<file path="config.mk">
export PLATFORM = asap7
export DESIGN_NAME = mem_port_arbiter
export DESIGN_NICKNAME = d
export VERILOG_FILES = /design/src/rtl/mem_port_arbiter_pkg.sv /design/src/rtl/mem_port_arbiter_arb_latency_counter.sv /design/src/rtl/mem_port_arbiter.sv
export SDC_FILE = /design/constraint.sdc
export NUM_CORES = 1
export LEC_CHECK = 0
export BUFFER_PORTS_ARGS = -buffer_cell BUFx2_ASAP7_75t_R
export CORE_ASPECT_RATIO = 1.4
export CORE_MARGIN = 1.5
export CORE_UTILIZATION = 45
export CORNER = BC
export CTS_CLUSTER_DIAMETER = 30
export DETAILED_ROUTE_END_ITERATION = 12
export GPL_TIMING_DRIVEN = 0
export HOLD_SLACK_MARGIN = 6.0
export PLACE_DENSITY = 0.74
export SETUP_SLACK_MARGIN = 15.0
export SLEW_MARGIN = 40
export SYNTH_ARGS = -nofsm -noshare
export SYNTH_HDL_FRONTEND = slang
export SYNTH_HIERARCHICAL = 1
export SYNTH_MINIMUM_KEEP_SIZE = 0
export SYNTH_SLANG_ARGS = --single-unit
export TNS_END_PERCENT = 50
</file>
<file path="constraint.sdc">
# times in ps, capacitances in fF
create_clock -name clock -period 210 [get_ports clock]
set_input_delay 31.5 -clock clock [delete_from_list [all_inputs] [get_ports clock]]
set_output_delay 31.5 -clock clock [all_outputs]
set_load 1 [all_outputs]
</file>
<file path="src/rtl/mem_port_arbiter_pkg.sv">
// Shared encodings for the unified-memory port arbiter: FSM states, grant owner,
// and a saturating increment used by the fetch starvation counter.
package mem_port_arbiter_pkg;

    typedef enum logic [1:0] {
        ST_IDLE  = 2'd0,
        ST_ISSUE = 2'd1,
        ST_WAIT  = 2'd2,
        ST_RESP  = 2'd3
    } state_t;

    typedef enum logic {
        GRANT_FETCH = 1'b0,
        GRANT_DATA  = 1'b1
    } grant_t;

    function automatic int sat_inc(input int value, input int limit);
        if (value >= limit) begin
            return limit;
        end else begin
            return value + 32'sd1;
        end
    endfunction

endpackage

</file>
<file path="src/rtl/mem_port_arbiter_arb_latency_counter.sv">
// Down-counter timing the fixed memory latency; done marks the cycle in which
// the memory read data is valid.
module arb_latency_counter #(
    parameter int LATENCY = 2
) (
    input  logic clock,
    input  logic reset,
    input  logic load,
    input  logic dec,
    output logic done
);

    localparam int CW = $clog2(LATENCY + 1);

    logic [CW-1:0] count_r;

    // Load on issue, count down while waiting, park at zero.
    always_ff @(posedge clock) begin
        if (!reset) begin
            count_r <= '0;
        end else if (load) begin
            count_r <= CW'(LATENCY);
        end else if (dec && (count_r != '0)) begin
            count_r <= count_r - CW'(1);
        end else begin
            count_r <= count_r;
        end
    end

    assign done = (count_r == CW'(1));

endmodule

</file>
<file path="src/rtl/mem_port_arbiter.sv">
// Shares one fixed-latency single-port memory between instruction fetch and the
// data stage: data wins arbitration unless fetch has been starved STARVE_LIMIT times.
module mem_port_arbiter
    import mem_port_arbiter_pkg::*;
#(
    parameter int ADDR_W       = 32,
    parameter int DATA_W       = 32,
    parameter int MEM_LATENCY  = 2,
    parameter int STARVE_LIMIT = 4
) (
    input  logic              clock,
    input  logic              reset,
    input  logic              if_req,
    input  logic [ADDR_W-1:0] if_addr,
    output logic              if_ready,
    output logic [DATA_W-1:0] if_rdata,
    input  logic              dm_req,
    input  logic              dm_we,
    input  logic [ADDR_W-1:0] dm_addr,
    input  logic [DATA_W-1:0] dm_wdata,
    output logic              dm_ready,
    output logic [DATA_W-1:0] dm_rdata,
    output logic              mem_en,
    output logic              mem_we,
    output logic [ADDR_W-1:0] mem_addr,
    output logic [DATA_W-1:0] mem_wdata,
    input  logic [DATA_W-1:0] mem_rdata,
    output logic              busy
);

    localparam int SW = $clog2(STARVE_LIMIT + 1);

    state_t            state_r, next_state_s;
    grant_t            grant_r, grant_s;
    logic              we_r;
    logic [SW-1:0]     starve_r, starve_s;
    logic              arb_s, starved_s, wait_done_s, capture_s;
    logic              if_ready_s, dm_ready_s, mem_en_s, mem_we_s, busy_s;
    logic [ADDR_W-1:0] mem_addr_s;
    logic [DATA_W-1:0] mem_wdata_s, if_rdata_s, dm_rdata_s;

    assign arb_s     = (state_r == ST_IDLE) && (if_req || dm_req);
    assign starved_s = (starve_r == SW'(STARVE_LIMIT));

    arb_latency_counter #(.LATENCY(MEM_LATENCY)) u_wait_cnt (
        .clock (clock),
        .reset (reset),
        .load  (state_r == ST_ISSUE),
        .dec   (state_r == ST_WAIT),
        .done  (wait_done_s)
    );

    // FSM state register.
    always_ff @(posedge clock) begin
        if (!reset) begin
            state_r <= ST_IDLE;
        end else begin
            state_r <= next_state_s;
        end
    end

    // FSM next-state logic.
    always_comb begin
        next_state_s = state_r;
        case (state_r)
            ST_IDLE: begin
                if (arb_s) next_state_s = ST_ISSUE;
                else       next_state_s = ST_IDLE;
            end
            ST_ISSUE: next_state_s = ST_WAIT;
            ST_WAIT: begin
                if (wait_done_s) next_state_s = ST_RESP;
                else             next_state_s = ST_WAIT;
            end
            ST_RESP: next_state_s = ST_IDLE;
            default: next_state_s = ST_IDLE;
        endcase
    end

    // Arbitration: data first, fetch when it is the only requester or is starved.
    always_comb begin
        grant_s  = grant_r;
        starve_s = starve_r;
        if (arb_s) begin
            if (if_req && (!dm_req || starved_s)) begin
                grant_s  = GRANT_FETCH;
                starve_s = '0;
            end else begin
                grant_s = GRANT_DATA;
                if (if_req) starve_s = SW'(sat_inc(int'(starve_r), STARVE_LIMIT));
                else        starve_s = '0;
            end
        end else begin
            grant_s  = grant_r;
            starve_s = starve_r;
        end
    end

    // Grant, write flag and starvation count are latched only at arbitration.
    always_ff @(posedge clock) begin
        if (!reset) begin
            grant_r  <= GRANT_FETCH;
            we_r     <= 1'b0;
            starve_r <= '0;
        end else begin
            grant_r  <= grant_s;
            we_r     <= arb_s ? ((grant_s == GRANT_DATA) && dm_we) : we_r;
            starve_r <= starve_s;
        end
    end

    // Output next-values; the access strobe is issued from the arbitration cycle.
    always_comb begin
        mem_en_s  = arb_s;
        mem_we_s  = arb_s && (grant_s == GRANT_DATA) && dm_we;
        capture_s = (state_r == ST_WAIT) && wait_done_s;
        if (arb_s) begin
            mem_addr_s  = (grant_s == GRANT_DATA) ? dm_addr : if_addr;
            mem_wdata_s = (grant_s == GRANT_DATA) ? dm_wdata : mem_wdata;
        end else begin
            mem_addr_s  = mem_addr;
            mem_wdata_s = mem_wdata;
        end
        if_rdata_s = if_rdata;
        dm_rdata_s = dm_rdata;
        if (capture_s && (grant_r == GRANT_FETCH)) begin
            if_rdata_s = mem_rdata;
        end else if (capture_s && !we_r) begin
            dm_rdata_s = mem_rdata;
        end else begin
            if_rdata_s = if_rdata;
            dm_rdata_s = dm_rdata;
        end
        if_ready_s = (next_state_s == ST_RESP) && (grant_r == GRANT_FETCH);
        dm_ready_s = (next_state_s == ST_RESP) && (grant_r == GRANT_DATA);
        busy_s     = (next_state_s != ST_IDLE);
    end

    // Output registers.
    always_ff @(posedge clock) begin
        if (!reset) begin
            if_ready  <= 1'b0;
            dm_ready  <= 1'b0;
            if_rdata  <= '0;
            dm_rdata  <= '0;
            mem_en    <= 1'b0;
            mem_we    <= 1'b0;
            mem_addr  <= '0;
            mem_wdata <= '0;
            busy      <= 1'b0;
        end else begin
            if_ready  <= if_ready_s;
            dm_ready  <= dm_ready_s;
            if_rdata  <= if_rdata_s;
            dm_rdata  <= dm_rdata_s;
            mem_en    <= mem_en_s;
            mem_we    <= mem_we_s;
            mem_addr  <= mem_addr_s;
            mem_wdata <= mem_wdata_s;
            busy      <= busy_s;
        end
    end

endmodule

</file>
* Word-level counts from Yosys, hierarchy flattened *
Index checks and enable logic that the tools add are counted.

word-level totals
  output and inout port bits = 133
  flip-flop bits (word level) = 142
  input bits = 133
  logic and storage cells = 60

operators by class
  equal/unequal tests = 6
  bitwise gates (word level) = 3
  $add $sub $neg = 2
  multiplexer cells = 11
  reductions and logical operators = 22
  order comparisons = 1

operators by type and width
  kind                                                                count
  32-bit two-way mux                                                  1
  1-bit logical AND                                                   11
  3-bit two-way mux                                                   3
  2-bit one-hot mux with 4 select lines                               1
  2-bit == test, second input constant                                3
  2-bit nonzero test                                                  3
  2-bit by 1-bit == test with 1-bit output, second input constant     2
  1-bit two-way mux                                                   4
  2-bit two-way mux                                                   2
  2-bit AND reduction                                                 2
  3-bit by 1-bit adder with 3-bit output, second input constant       1
  3-bit == test, second input constant                                1
  3-bit >= comparator, second input constant                          1
  1-bit NOT                                                           3
  1-bit logical NOT                                                   2
  2-bit logical NOT                                                   1
  1-bit logical OR                                                    2
  2-bit OR reduction                                                  1
  2-bit by 1-bit subtractor with 2-bit output, second input constant  1

* Longest topological paths before layout *
Gate-level depths: netlist (run 1).

  depth after elaboration = 7
  mapped depth = 8
  gate-level depth less buffers = 6

* Cells and area by module *
The synthesis (run 1) kept the hierarchy.

modules (own cells, without submodules)
  module               cells each  times used  area each (sq um)  seq. area each (sq um)
  mem_port_arbiter     724         1           89.638             40.824
  arb_latency_counter  10          1           1.283              0.583

* Least setup slack after synthesis (run 1) *
OpenSTA, ideal clock, no wires.

  kind = reg-to-reg
  start = register u_wait_cnt.count_r[0]
  end = register dm_rdata[10]
  library setup time = 15.2 ps
  cell stages (with the launch flop) = 8
  clock period less this slack = 188.5 ps
  buffers on the path = 2
  data arrival time = 173.3 ps
  required time = 194.8 ps
  setup slack = 21.5 ps
  cell sequence = DFFHQNx1 -> NOR2x1 -> INVx1 -> OR5x1 -> BUFx3 -> BUFx3 -> NAND2x1 -> OA211x2

on the way
  longest elaborated chain between the ends = 5
  elaborated cells on any way between the ends = 6
  those cells by class = eq/ne: 1; bitwise: 1; reduce/logical: 4

RTL lines
  what                                        line                                        source
  start: declaration                          mem_port_arbiter_arb_latency_counter.sv:15  logic [CW-1:0] count_r;
  start signal: assignment                    mem_port_arbiter_arb_latency_counter.sv:22  count_r <= CW'(LATENCY);
  start signal: assignment                    mem_port_arbiter_arb_latency_counter.sv:24  count_r <= count_r - CW'(1);
  start signal: assignment                    mem_port_arbiter_arb_latency_counter.sv:26  count_r <= count_r;
  2-bit by 1-bit == test with 1-bit output *  mem_port_arbiter_arb_latency_counter.sv:30  assign done = (count_r == CW'(1));
  via wait_done_s                             mem_port_arbiter.sv:37                      logic arb_s, starved_s, wait_done_s, capture_s;
  1-bit logical AND *                         mem_port_arbiter.sv:116                     capture_s = (state_r == ST_WAIT) && wait_done_s;
  1-bit logical AND                           mem_port_arbiter.sv:126                     if (capture_s && (grant_r == GRANT_FETCH)) begin
  1-bit NOT (no source line)                  -
  2-bit AND reduction (no source line) *      -
  end signal: assignment                      mem_port_arbiter.sv:155                     dm_rdata <= dm_rdata_s;
  end: declaration                            mem_port_arbiter.sv:22                      output logic [DATA_W-1:0] dm_rdata,

Mark *: on every way through the listed nets, which the timed path passes. The rest lies on a longest branch.
A chain may end at the register's enable or synchronous reset.

* Final worst setup path (run 1) *
  start = register u_wait_cnt.count_r[1]
  end = register dm_rdata[22]

Same word-level chain as after synthesis.

==> results of run 1 <==
## layer usage
metal | routed length (um) | share of wire | global-route usage
M7 | 0 | 0 | 0
M6 | 0 | 0 | 0
M2 | 863 | 0.34 | 0.1941
M3 | 1257 | 0.49 | 0.2196
M4 | 274 | 0.11 | 0.04834
M5 | 163 | 0.064 | 0.03980
## metrics by stage
stage	area, sq um	hold WS, ps	power [W]	worst slack (ps)	utilization
2_1_floorplan	90.92	31.73	0.001544	21.50	-
3_5_place_dp	113.8	46.60	0.001714	9.551	0.5764
3_3_place_gp	113.8	46.05	0.001712	11.13	0.5764
6_report	135.7	7.667	0.002929	19.30	0.6873
4_1_cts	135.0	6.016	0.002936	15.69	0.6836
5_1_grt	135.7	6.209	0.003000	14.72	0.6873
## sequential cells by signal, indices dropped and copies added (netlist names)
register,count
mem_we,1
dm_rdata,32
mem_wdata,32
dm_ready,1
busy,1
if_rdata,32
starve_r,3
we_r,1
mem_en,1
u_wait_cnt/count_r,2
mem_addr,32
if_ready,1
grant_r,1
state_r,2
## Yosys cell counts, drive strengths merged
library cell / number
AND2: 8
AND3: 4
AND5: 1
AO21: 35
AO32: 2
AOI21: 1
BUF: 54
DFFHQN: 142
INV: 175
NAND2: 35
NOR2: 37
OA21: 66
OA211: 102
OAI21: 34
OR2: 35
OR3: 1
OR4: 1
OR5: 1
## cell families after synthesis
family / after synthesis
compound gates: 240
buf+inv: 229
flops: 142
simple gates: 123
## worst register-to-register path, stage by stage, from the launching register on
cell and delay [ps]:
DFFHQNx1 43, INVx2 9, NOR2x1 12, INVx1 9
OR5x1 35, BUFx6f 19, BUFx12f 21, NAND2x1 14
OA211x2 20
## worst max path at each step
stage | startpoint | to | cells after the start
after global placement | u_wait_cnt/count_r[0] | dm_rdata[4] | 7
after global routing | u_wait_cnt/count_r[1] | dm_rdata[22] | 8
after floorplan | u_wait_cnt/count_r[0] | dm_rdata[10] | 7
after detailed placement | u_wait_cnt/count_r[0] | dm_rdata[7] | 7
after CTS | u_wait_cnt/count_r[1] | dm_rdata[23] | 8
final | u_wait_cnt/count_r[1] | dm_rdata[22] | 8
## cell type report
| cell class | count | share of cell area |
|---|---|---|
| inverters | 175 | 0.05651 |
| repair buffers | 471 | 0.2531 |
| well taps | 122 | 0.02621 |
| multi-input cells | 363 | 0.2722 |
| clock inverters | 10 | 0.01214 |
| plain buffers | 54 | 0.03911 |
| flip-flops and latches | 142 | 0.3051 |
| clock buffers | 22 | 0.03556 |
## power by group through the flow
stage | registers (W) | clock network [W] | logic (W)
after floorplan | 0.00119 | 0 | 0.000356
after global placement | 0.00119 | 0 | 0.000521
after detailed placement | 0.00119 | 0 | 0.000523
after CTS | 0.00116 | 0.00117 | 0.000609
after global routing | 0.00116 | 0.00120 | 0.000641
final | 0.00116 | 0.00116 | 0.000612
## repair_timing
item,in CTS,in global routing
hold endpoints to repair,114,5
resized for setup,1,7
hold buffers,200,5
setup buffers,1,0
setup endpoints to repair,9,29
==> flow_summary.ini, run 1 <==
[detailed_routing]
ant_nets = 0
dr.first_iter.drc_count = 117
vias = 8216
routedWlPerCell_um = 1.883
drc = 0
wl_um = 2559
viasPerCell = 6.046
firstDrtPassIters = 4

[final_layout]
drive_gt1_frac = 0.6225
diodes = 0
fin_nets = 1357
fin_cells = 1359
mostFrequentLayoutCells = BUFx2, INVx1, DFFHQNx1
multiInputGateArea_sq_um = 36.95
n_fill_cell = 1014
final-seq-area_sq_um = 41.41
syn2layout_area_growth_pct = 49.26
final_common_cell = BUFx2

[power_and_ir_drop]
swShare = 0.2626
internal-power_w = 0.002160
power.density_mw_per_mm2 = 21580
p_leak_nw = 86.53
p_switching_w = 0.0007689
ir_drop_uv = 7730
comb_power_share = 0.209
seq_power_share = 0.396
p_clk_frac = 0.395

[floorplanning]
initial_core_util = 0.4605
die-area_sq_um = 297.5
core_area_sq_um = 197.4
io_pins = 266
chipHeight_um = 19.82
rows = 61
die_w_um = 15.01

[cts]
cts_buffer_depth = 2
clkSlewWorstSetupHoldPaths_ps = 15
clock_latency_ps = 61
htreeDepth = 4
cts_buffers = 17
cts.sinks = 142
cts-root-buf = BUFx4
cts_tree = done

[yosys]
synthXorXnorAreaFrac = 0
synth-simple-area-share = 0.1203
yosys.area.top_type_share = 0.4554
synth_seq_cells = 142
syn_inst = 734
synthAdderAreaFrac = 0
synth_compound_area_frac = 0.2861
netlist_area_sq_um = 90.92
synthTopCellsByArea = DFFHQNx1, OA211x2, INVx1, OA21x2, OAI21x1
yosysSeqAreaShare = 0.4554
avgSynthCellArea_sq_um = 0.1239
synth_top_area_cell = DFFHQNx1
syn-num-nets = 867
ys_types = 23
synth_comb_area_leader = compound AO/OA/AOI/OAI gates
yosysWarnings = 33

[timing]
setup_tns_ps = 0
min_period_ps = 190.7
max_freq_mhz = 5244
finalSetupViolations = 0
slew_viol_final = 0
hold_violations = 0
rsz0062_at_grt = true
clock_skew_ps = 3.175
slew_headroom = 0.8576
finalCritPeriodShare = 0.9081
tightest_slew_ps = 45.57

[min_path]
hold_start = dm_addr[21]
min_to = mem_addr[21]
min_path_type = in2reg
hold_depth = 5

[setup_path]
critPathCaptureType = flop
crit_buf_inv = 4
path_cells = INVx2 -> NOR2x1 -> INVx1 -> OR5x1 -> BUFx6f -> BUFx12f -> NAND2x1 -> OA211x2
required_ps = 263
setup.worst_path.start_class = flop
critical_path_class = reg2reg
rr_worst_depth = 8
reg2reg_from = u_wait_cnt/count_r[1]
max_stage_delay_ps = 43
critPathMaxFanout = 10
crit_arrival_ps = 244
reg2reg_slack_ps = 19
crit_path_top_delay_cell = DFFHQNx1
r2r_end = dm_rdata[22]
path_delay_family = simple AND/OR/NAND/NOR gates

[global_routing]
grt_pass1_vias = 7950
gr-total-overflow = 0
grt_max_degree = 17
grt_usage = 0.1027
grt_pass1_wl_um = 3941

[placement]
dp_cells = 1121
dpl.hpwl_um = 1848
gp_congestion = 0.5648
port_buffers = 265

[status]
outcome = finished clean

[job]
max_cap_viol_count = 0
No activity file was read; power rests on OpenSTA's default activity.
==> run 2: changes to the inputs <==
--- a/config.mk
+++ b/config.mk
@@ -5,12 +5,13 @@
 export SDC_FILE = /design/constraint.sdc
 export NUM_CORES = 1
 export LEC_CHECK = 0
-export BUFFER_PORTS_ARGS = -buffer_cell BUFx2_ASAP7_75t_R
+export BUFFER_PORTS_ARGS = -buffer_cell BUFx4_ASAP7_75t_R
 export CORE_ASPECT_RATIO = 1.4
 export CORE_MARGIN = 1.5
 export CORE_UTILIZATION = 45
 export CORNER = BC
 export CTS_CLUSTER_DIAMETER = 30
+export CTS_CLUSTER_SIZE = 12
 export DETAILED_ROUTE_END_ITERATION = 12
 export GPL_TIMING_DRIVEN = 0
 export HOLD_SLACK_MARGIN = 6.0
==> run 2 against run 1 <==
Maximum frequency is 0.27% higher. Sequential power about the same. First-iteration DRC count rose by 5.1%. Setup slack improved by 0.52 ps. Hold slack better by 1.6 ps. Global-route usage hardly changed. Die area unchanged.
==> flow_summary.ini, run 2 (synthesis gave the netlist of run 1 again) <==
[final_layout]
final_common_cell = BUFx4
finish.utilization = 0.7188
fin_area_sq_um = 141.9
n_fill_cell = 972
fin_nets = 1346
mostFrequentLayoutCells = BUFx4, BUFx2, INVx1
syn2layout_area_growth_pct = 56.09
diodes = 0
drive_gt1_frac = 0.6185

[timing]
tightest_slew_ps = 46.06
slew_headroom = 0.8560
finalCritPeriodShare = 0.9056
hold_violations = 0
finalSetupViolations = 0
clock_skew_ps = 3.731
hold_slack_ps = 9.233
max_freq_mhz = 5258
setup_tns_ps = 0
min_period_ps = 190.2
slew_viol_final = 0
rsz0062_at_grt = true

[detailed_routing]
dr.first_iter.drc_count = 123
vias = 8047
routedWlPerCell_um = 1.914
wl_um = 2576
firstDrtPassIters = 3
drc = 0
viasPerCell = 5.978
ant_nets = 0

[floorplanning]
chipHeight_um = 19.82
die-area_sq_um = 297.5
die_w_um = 15.01
initial_core_util = 0.4605
core_area_sq_um = 197.4
rows = 61
io_pins = 266

[global_routing]
grt_usage = 0.1028
m3_usage = 0.2201
grt_max_degree = 17
grt.busiest_layer = M3
grt_pass1_vias = 7794
grt_util_m4 = 0.05045
grt_pass1_wl_um = 3896
gr-total-overflow = 0
use_m2 = 0.1905

[setup_path]
critPathMaxFanout = 10
max_stage_delay_ps = 50
path_cells = AND2x2 -> AO32x1 -> BUFx6f -> BUFx6f -> BUFx6f -> NOR2x1 -> OA21x2
critPathCaptureType = flop
required_ps = 263
crit_buf_inv = 3
reg2reg_from = starve_r[1]
crit_path_top_delay_cell = DFFHQNx1
crit_path_frequent_cell = BUFx6f
startpoint = starve_r[1]
path_delay_family = buffers and inverters
critical_path_class = reg2reg
crit_arrival_ps = 243
setup.worst_path.start_class = flop

[placement]
placed_area_sq_um = 121.5
dpl.hpwl_um = 1885
port_buffers = 265
gp_congestion = 0.5568

[cts]
clock_latency_ps = 62
cts_buffers = 17
clkSlewWorstSetupHoldPaths_ps = 12
cts_tree = done
htreeDepth = 4
cts.sinks = 142
cts_buffer_depth = 2
cts-root-buf = BUFx4

[power_and_ir_drop]
p_leak_nw = 94.58
p_total_w = 0.003006
ir_drop_uv = 7231
power.density_mw_per_mm2 = 21180

[job]
max_cap_viol_count = 0

[status]
outcome = finished clean

[min_path]
hold_start = mem_rdata[31]
min_path_type = in2reg
## run 2: worst paths after layout
check	endpoint	slack [ps]	cells past startpoint
setup / recovery	mem_addr[6]	20	7
hold / removal	dm_rdata[31]	9	3
setup reg to reg	mem_addr[6]	20	7
hold reg to reg	if_ready	45	1
## run 2: layout make-up
class / instances / area [sq um] / share of cell area
repair buffers: 460 / 41.28 / 0.2908
plain buffers: 54 / 5.190 / 0.03657
well taps: 122 / 3.558 / 0.02507
multi-input cells: 363 / 36.95 / 0.2603
inverters: 175 / 7.669 / 0.05404
clock buffers: 25 / 5.453 / 0.03842
clock inverters: 5 / 0.4228 / 0.002979
flip-flops and latches: 142 / 41.41 / 0.2918
## run 2: per-stage QoR
stage                     std cells  worst slack [ps]
final                          1346             19.82
after global routing           1346             14.83
after CTS                      1312             15.26
after detailed placement       1121             9.774
after global placement         1121             10.73
after floorplan                 734             21.50
## run 2: routing by layer
layer | wire (um) | up-vias
M7 | 0 | -
M6 | 0 | 0
M5 | 166 | 0
M4 | 267 | 144
M3 | 1269 | 446
M2 | 873 | 4158
M1 | - | 3299
## run 2: what timing repair did
item	CTS	global route
hold buffers	160	34
setup endpoints to repair	15	29
setup buffers	1	0
endpoints found under the hold margin	100	34
gates resized for setup	0	7
## run 2: report_power, final
part | switching [W] | leakage, nW | internal, W
Combinational | 0.000261 | 65.9 | 0.000421
Clock | 0.000419 | 5.56 | 0.000745
Sequential | 0.0000374 | 23.1 | 0.00112
Total | 0.000717 | 94.6 | 0.00229
## run 2: tightest hold or removal path: cells and delay by family
kind,cells,cell delay [ps]
buffers and inverters,2,29
AOI/OAI and AO/OA,1,21
==> run 3: changes to the inputs <==
--- a/config.mk
+++ b/config.mk
@@ -7,7 +7,7 @@
 export LEC_CHECK = 0
 export BUFFER_PORTS_ARGS = -buffer_cell BUFx4_ASAP7_75t_R
 export CORE_ASPECT_RATIO = 1.4
-export CORE_MARGIN = 1.5
+export CORE_MARGIN = 1
 export CORE_UTILIZATION = 45
 export CORNER = BC
 export CTS_CLUSTER_DIAMETER = 30
@@ -15,7 +15,7 @@
 export DETAILED_ROUTE_END_ITERATION = 12
 export GPL_TIMING_DRIVEN = 0
 export HOLD_SLACK_MARGIN = 6.0
-export PLACE_DENSITY = 0.74
+export PLACE_DENSITY = 0.77
 export SETUP_SLACK_MARGIN = 15.0
 export SLEW_MARGIN = 40
 export SYNTH_ARGS = -nofsm -noshare
==> constraint.sdc (replaced) <==
# times in ps, capacitances in fF
create_clock -name clock -period 170 [get_ports clock]
set_input_delay 25.5 -clock clock [delete_from_list [all_inputs] [get_ports clock]]
set_output_delay 25.5 -clock clock [all_outputs]
set_load 1 [all_outputs]
==> run 3 against run 2 <==
The run now ends with setup timing unresolved. Flip-flop and latch count stayed put. Final area is 11% higher. Clock power is 41% higher. Sequential power is 23% higher. Maximum frequency is 7.0% higher. Clock-buffer cell count stayed put. Setup slack worse by 28 ps. Cell count is 4.2% higher. First-iteration DRC count is 3.3% higher. Core utilization is 7.9 points higher.
==> flow_summary.ini, run 3 (synthesis gave the netlist of run 1 again) <==
[cts]
cts_buffer_depth = 2
cts_tree = done
cts.sinks = 142
clock_latency_ps = 61
clkSlewWorstSetupHoldPaths_ps = 14
cts-root-buf = BUFx4
htreeDepth = 4
cts_buffers = 17

[floorplanning]
chipHeight_um = 18.82
die-area_sq_um = 263.7
core_area_sq_um = 196.6
io_pins = 266
rows = 61
die_w_um = 14.01
initial_core_util = 0.4626

[detailed_routing]
routedWlPerCell_um = 2.010
wl_m3_um = 1488
viasPerCell = 6.212
dr.first_iter.drc_count = 127
vias = 8715
wl_um = 2820
drc = 0
firstDrtPassIters = 4
ant_nets = 0
m4_length_um = 285
wl_m2_um = 907

[global_routing]
gr-total-overflow = 0
grt_max_degree = 17
grt_usage = 0.1186
grt_pass1_wl_um = 4058
grt_pass1_vias = 8288

[final_layout]
syn2layout_area_growth_pct = 72.51
fin_nets = 1401
drive_gt1_frac = 0.6667
diodes = 0
fin_area_sq_um = 156.9
n_fill_cell = 780
final_common_cell = BUFx2
mostFrequentLayoutCells = BUFx2, INVx1, DFFHQNx1

[placement]
dpl.hpwl_um = 1754
port_buffers = 265
gp_congestion = 0.5339
placed_area_sq_um = 124.3

[setup_path]
critical_path_class = reg2reg
crit_path_frequent_cell = BUFx6f
path_cells = AND2x2 -> AO32x1 -> BUFx6f -> BUFx6f -> BUFx3 -> AO21x1 -> OA21x2
setup.worst_path.start_class = flop
crit_arrival_ps = 234
crit_path_top_delay_cell = DFFHQNx2
max_stage_delay_ps = 42
critPathMaxFanout = 10
crit_buf_inv = 3
required_ps = 226
critPathCaptureType = flop
path_delay_family = compound AO/OA/AOI/OAI gates

[timing]
setup_slack_ps = -7.821
finalCritPeriodShare = 1.046
slew_viol_final = 0
hold_slack_ps = 8.416
finalSetupViolations = 98
hold_violations = 0
rsz0062_at_grt = true
max_freq_mhz = 5624
tightest_slew_ps = 45.78
clock_skew_ps = 3.264
slew_headroom = 0.8569
min_period_ps = 177.8

[job]
max_cap_viol_count = 0

[power_and_ir_drop]
power.density_mw_per_mm2 = 26130
ir_drop_uv = 9485
p_leak_nw = 112.0

[min_path]
min_path_type = in2reg

[status]
outcome = complete, but fails checks
failed_checks = setup timing
==> run 3: tightest hold or removal path, cell delays in order <==
cell and delay (ps):
BUFx2 10, BUFx4 17, AO21x1 14, OA21x2 16
==> run 3: cell type report <==
cell class              instances  area [sq um]  area share
repair buffers                515         49.97      0.3186
well taps                     122         3.558     0.02268
clock inverters                 7         1.239    0.007901
flip-flops and latches        142         41.42      0.2641
plain buffers                  54         7.873     0.05020
clock buffers                  25         5.978     0.03811
multi-input cells             363         39.12      0.2494
inverters                     175         7.698     0.04908
==> run 3: timing repair <==
item | in CTS | in global routing
cloned | 3 | 10
setup endpoints to repair | 194 | 259
pin swaps | 20 | 35
setup buffers | 11 | 18
endpoints found under the hold margin | 131 | 8
resized for setup | 94 | 137
hold buffers | 201 | 7
==> run 3: through the flow <==
| stage | setup TNS (ps) | total power, W | setup WS, ps | utilization | std cells |
|---|---|---|---|---|---|
| 2_1_floorplan | -392.6 | 0.001930 | -5.965 | - | 734 |
| 3_3_place_gp | -1956 | 0.002227 | -20.69 | 0.6325 | 1121 |
| 3_5_place_dp | -1975 | 0.002231 | -21.41 | 0.6325 | 1121 |
| 4_1_cts | -55.09 | 0.003978 | -2.512 | 0.7607 | 1368 |
| 5_1_grt | -770.1 | 0.004176 | -11.73 | 0.7980 | 1403 |
| 6_report | -356.2 | 0.004099 | -7.821 | 0.7980 | 1403 |
==> run 3: per-layer routing <==
metal  vias to the layer above  share of wire  global-route usage
M1                        3411              -                   -
M2                        4525           0.32              0.2260
M3                         619           0.53              0.2535
M4                         160           0.10             0.05403
M5                           0          0.049             0.04465
M6                           0              0                   0
M7                           -              0                   0
==> run 3: where the power goes <==
part	internal (W)	switching [W]	leakage (nW)	total (W)
clock network	0.00104	0.000596	6.53	0.00164
logic	0.000635	0.000392	82.3	0.00103
registers	0.00139	0.0000478	23.2	0.00143
total	0.00306	0.00104	112	0.00410
==> run 3: path summary, 6_finish.rpt <==
path	from	to	slack [ps]	depth (start not counted)
max	starve_r[1]	mem_addr[21]	-8	7
max reg2reg	starve_r[1]	mem_addr[21]	-8	7
min reg2reg	grant_r	if_ready	47	1
min	if_addr[10]	mem_addr[10]	8	4
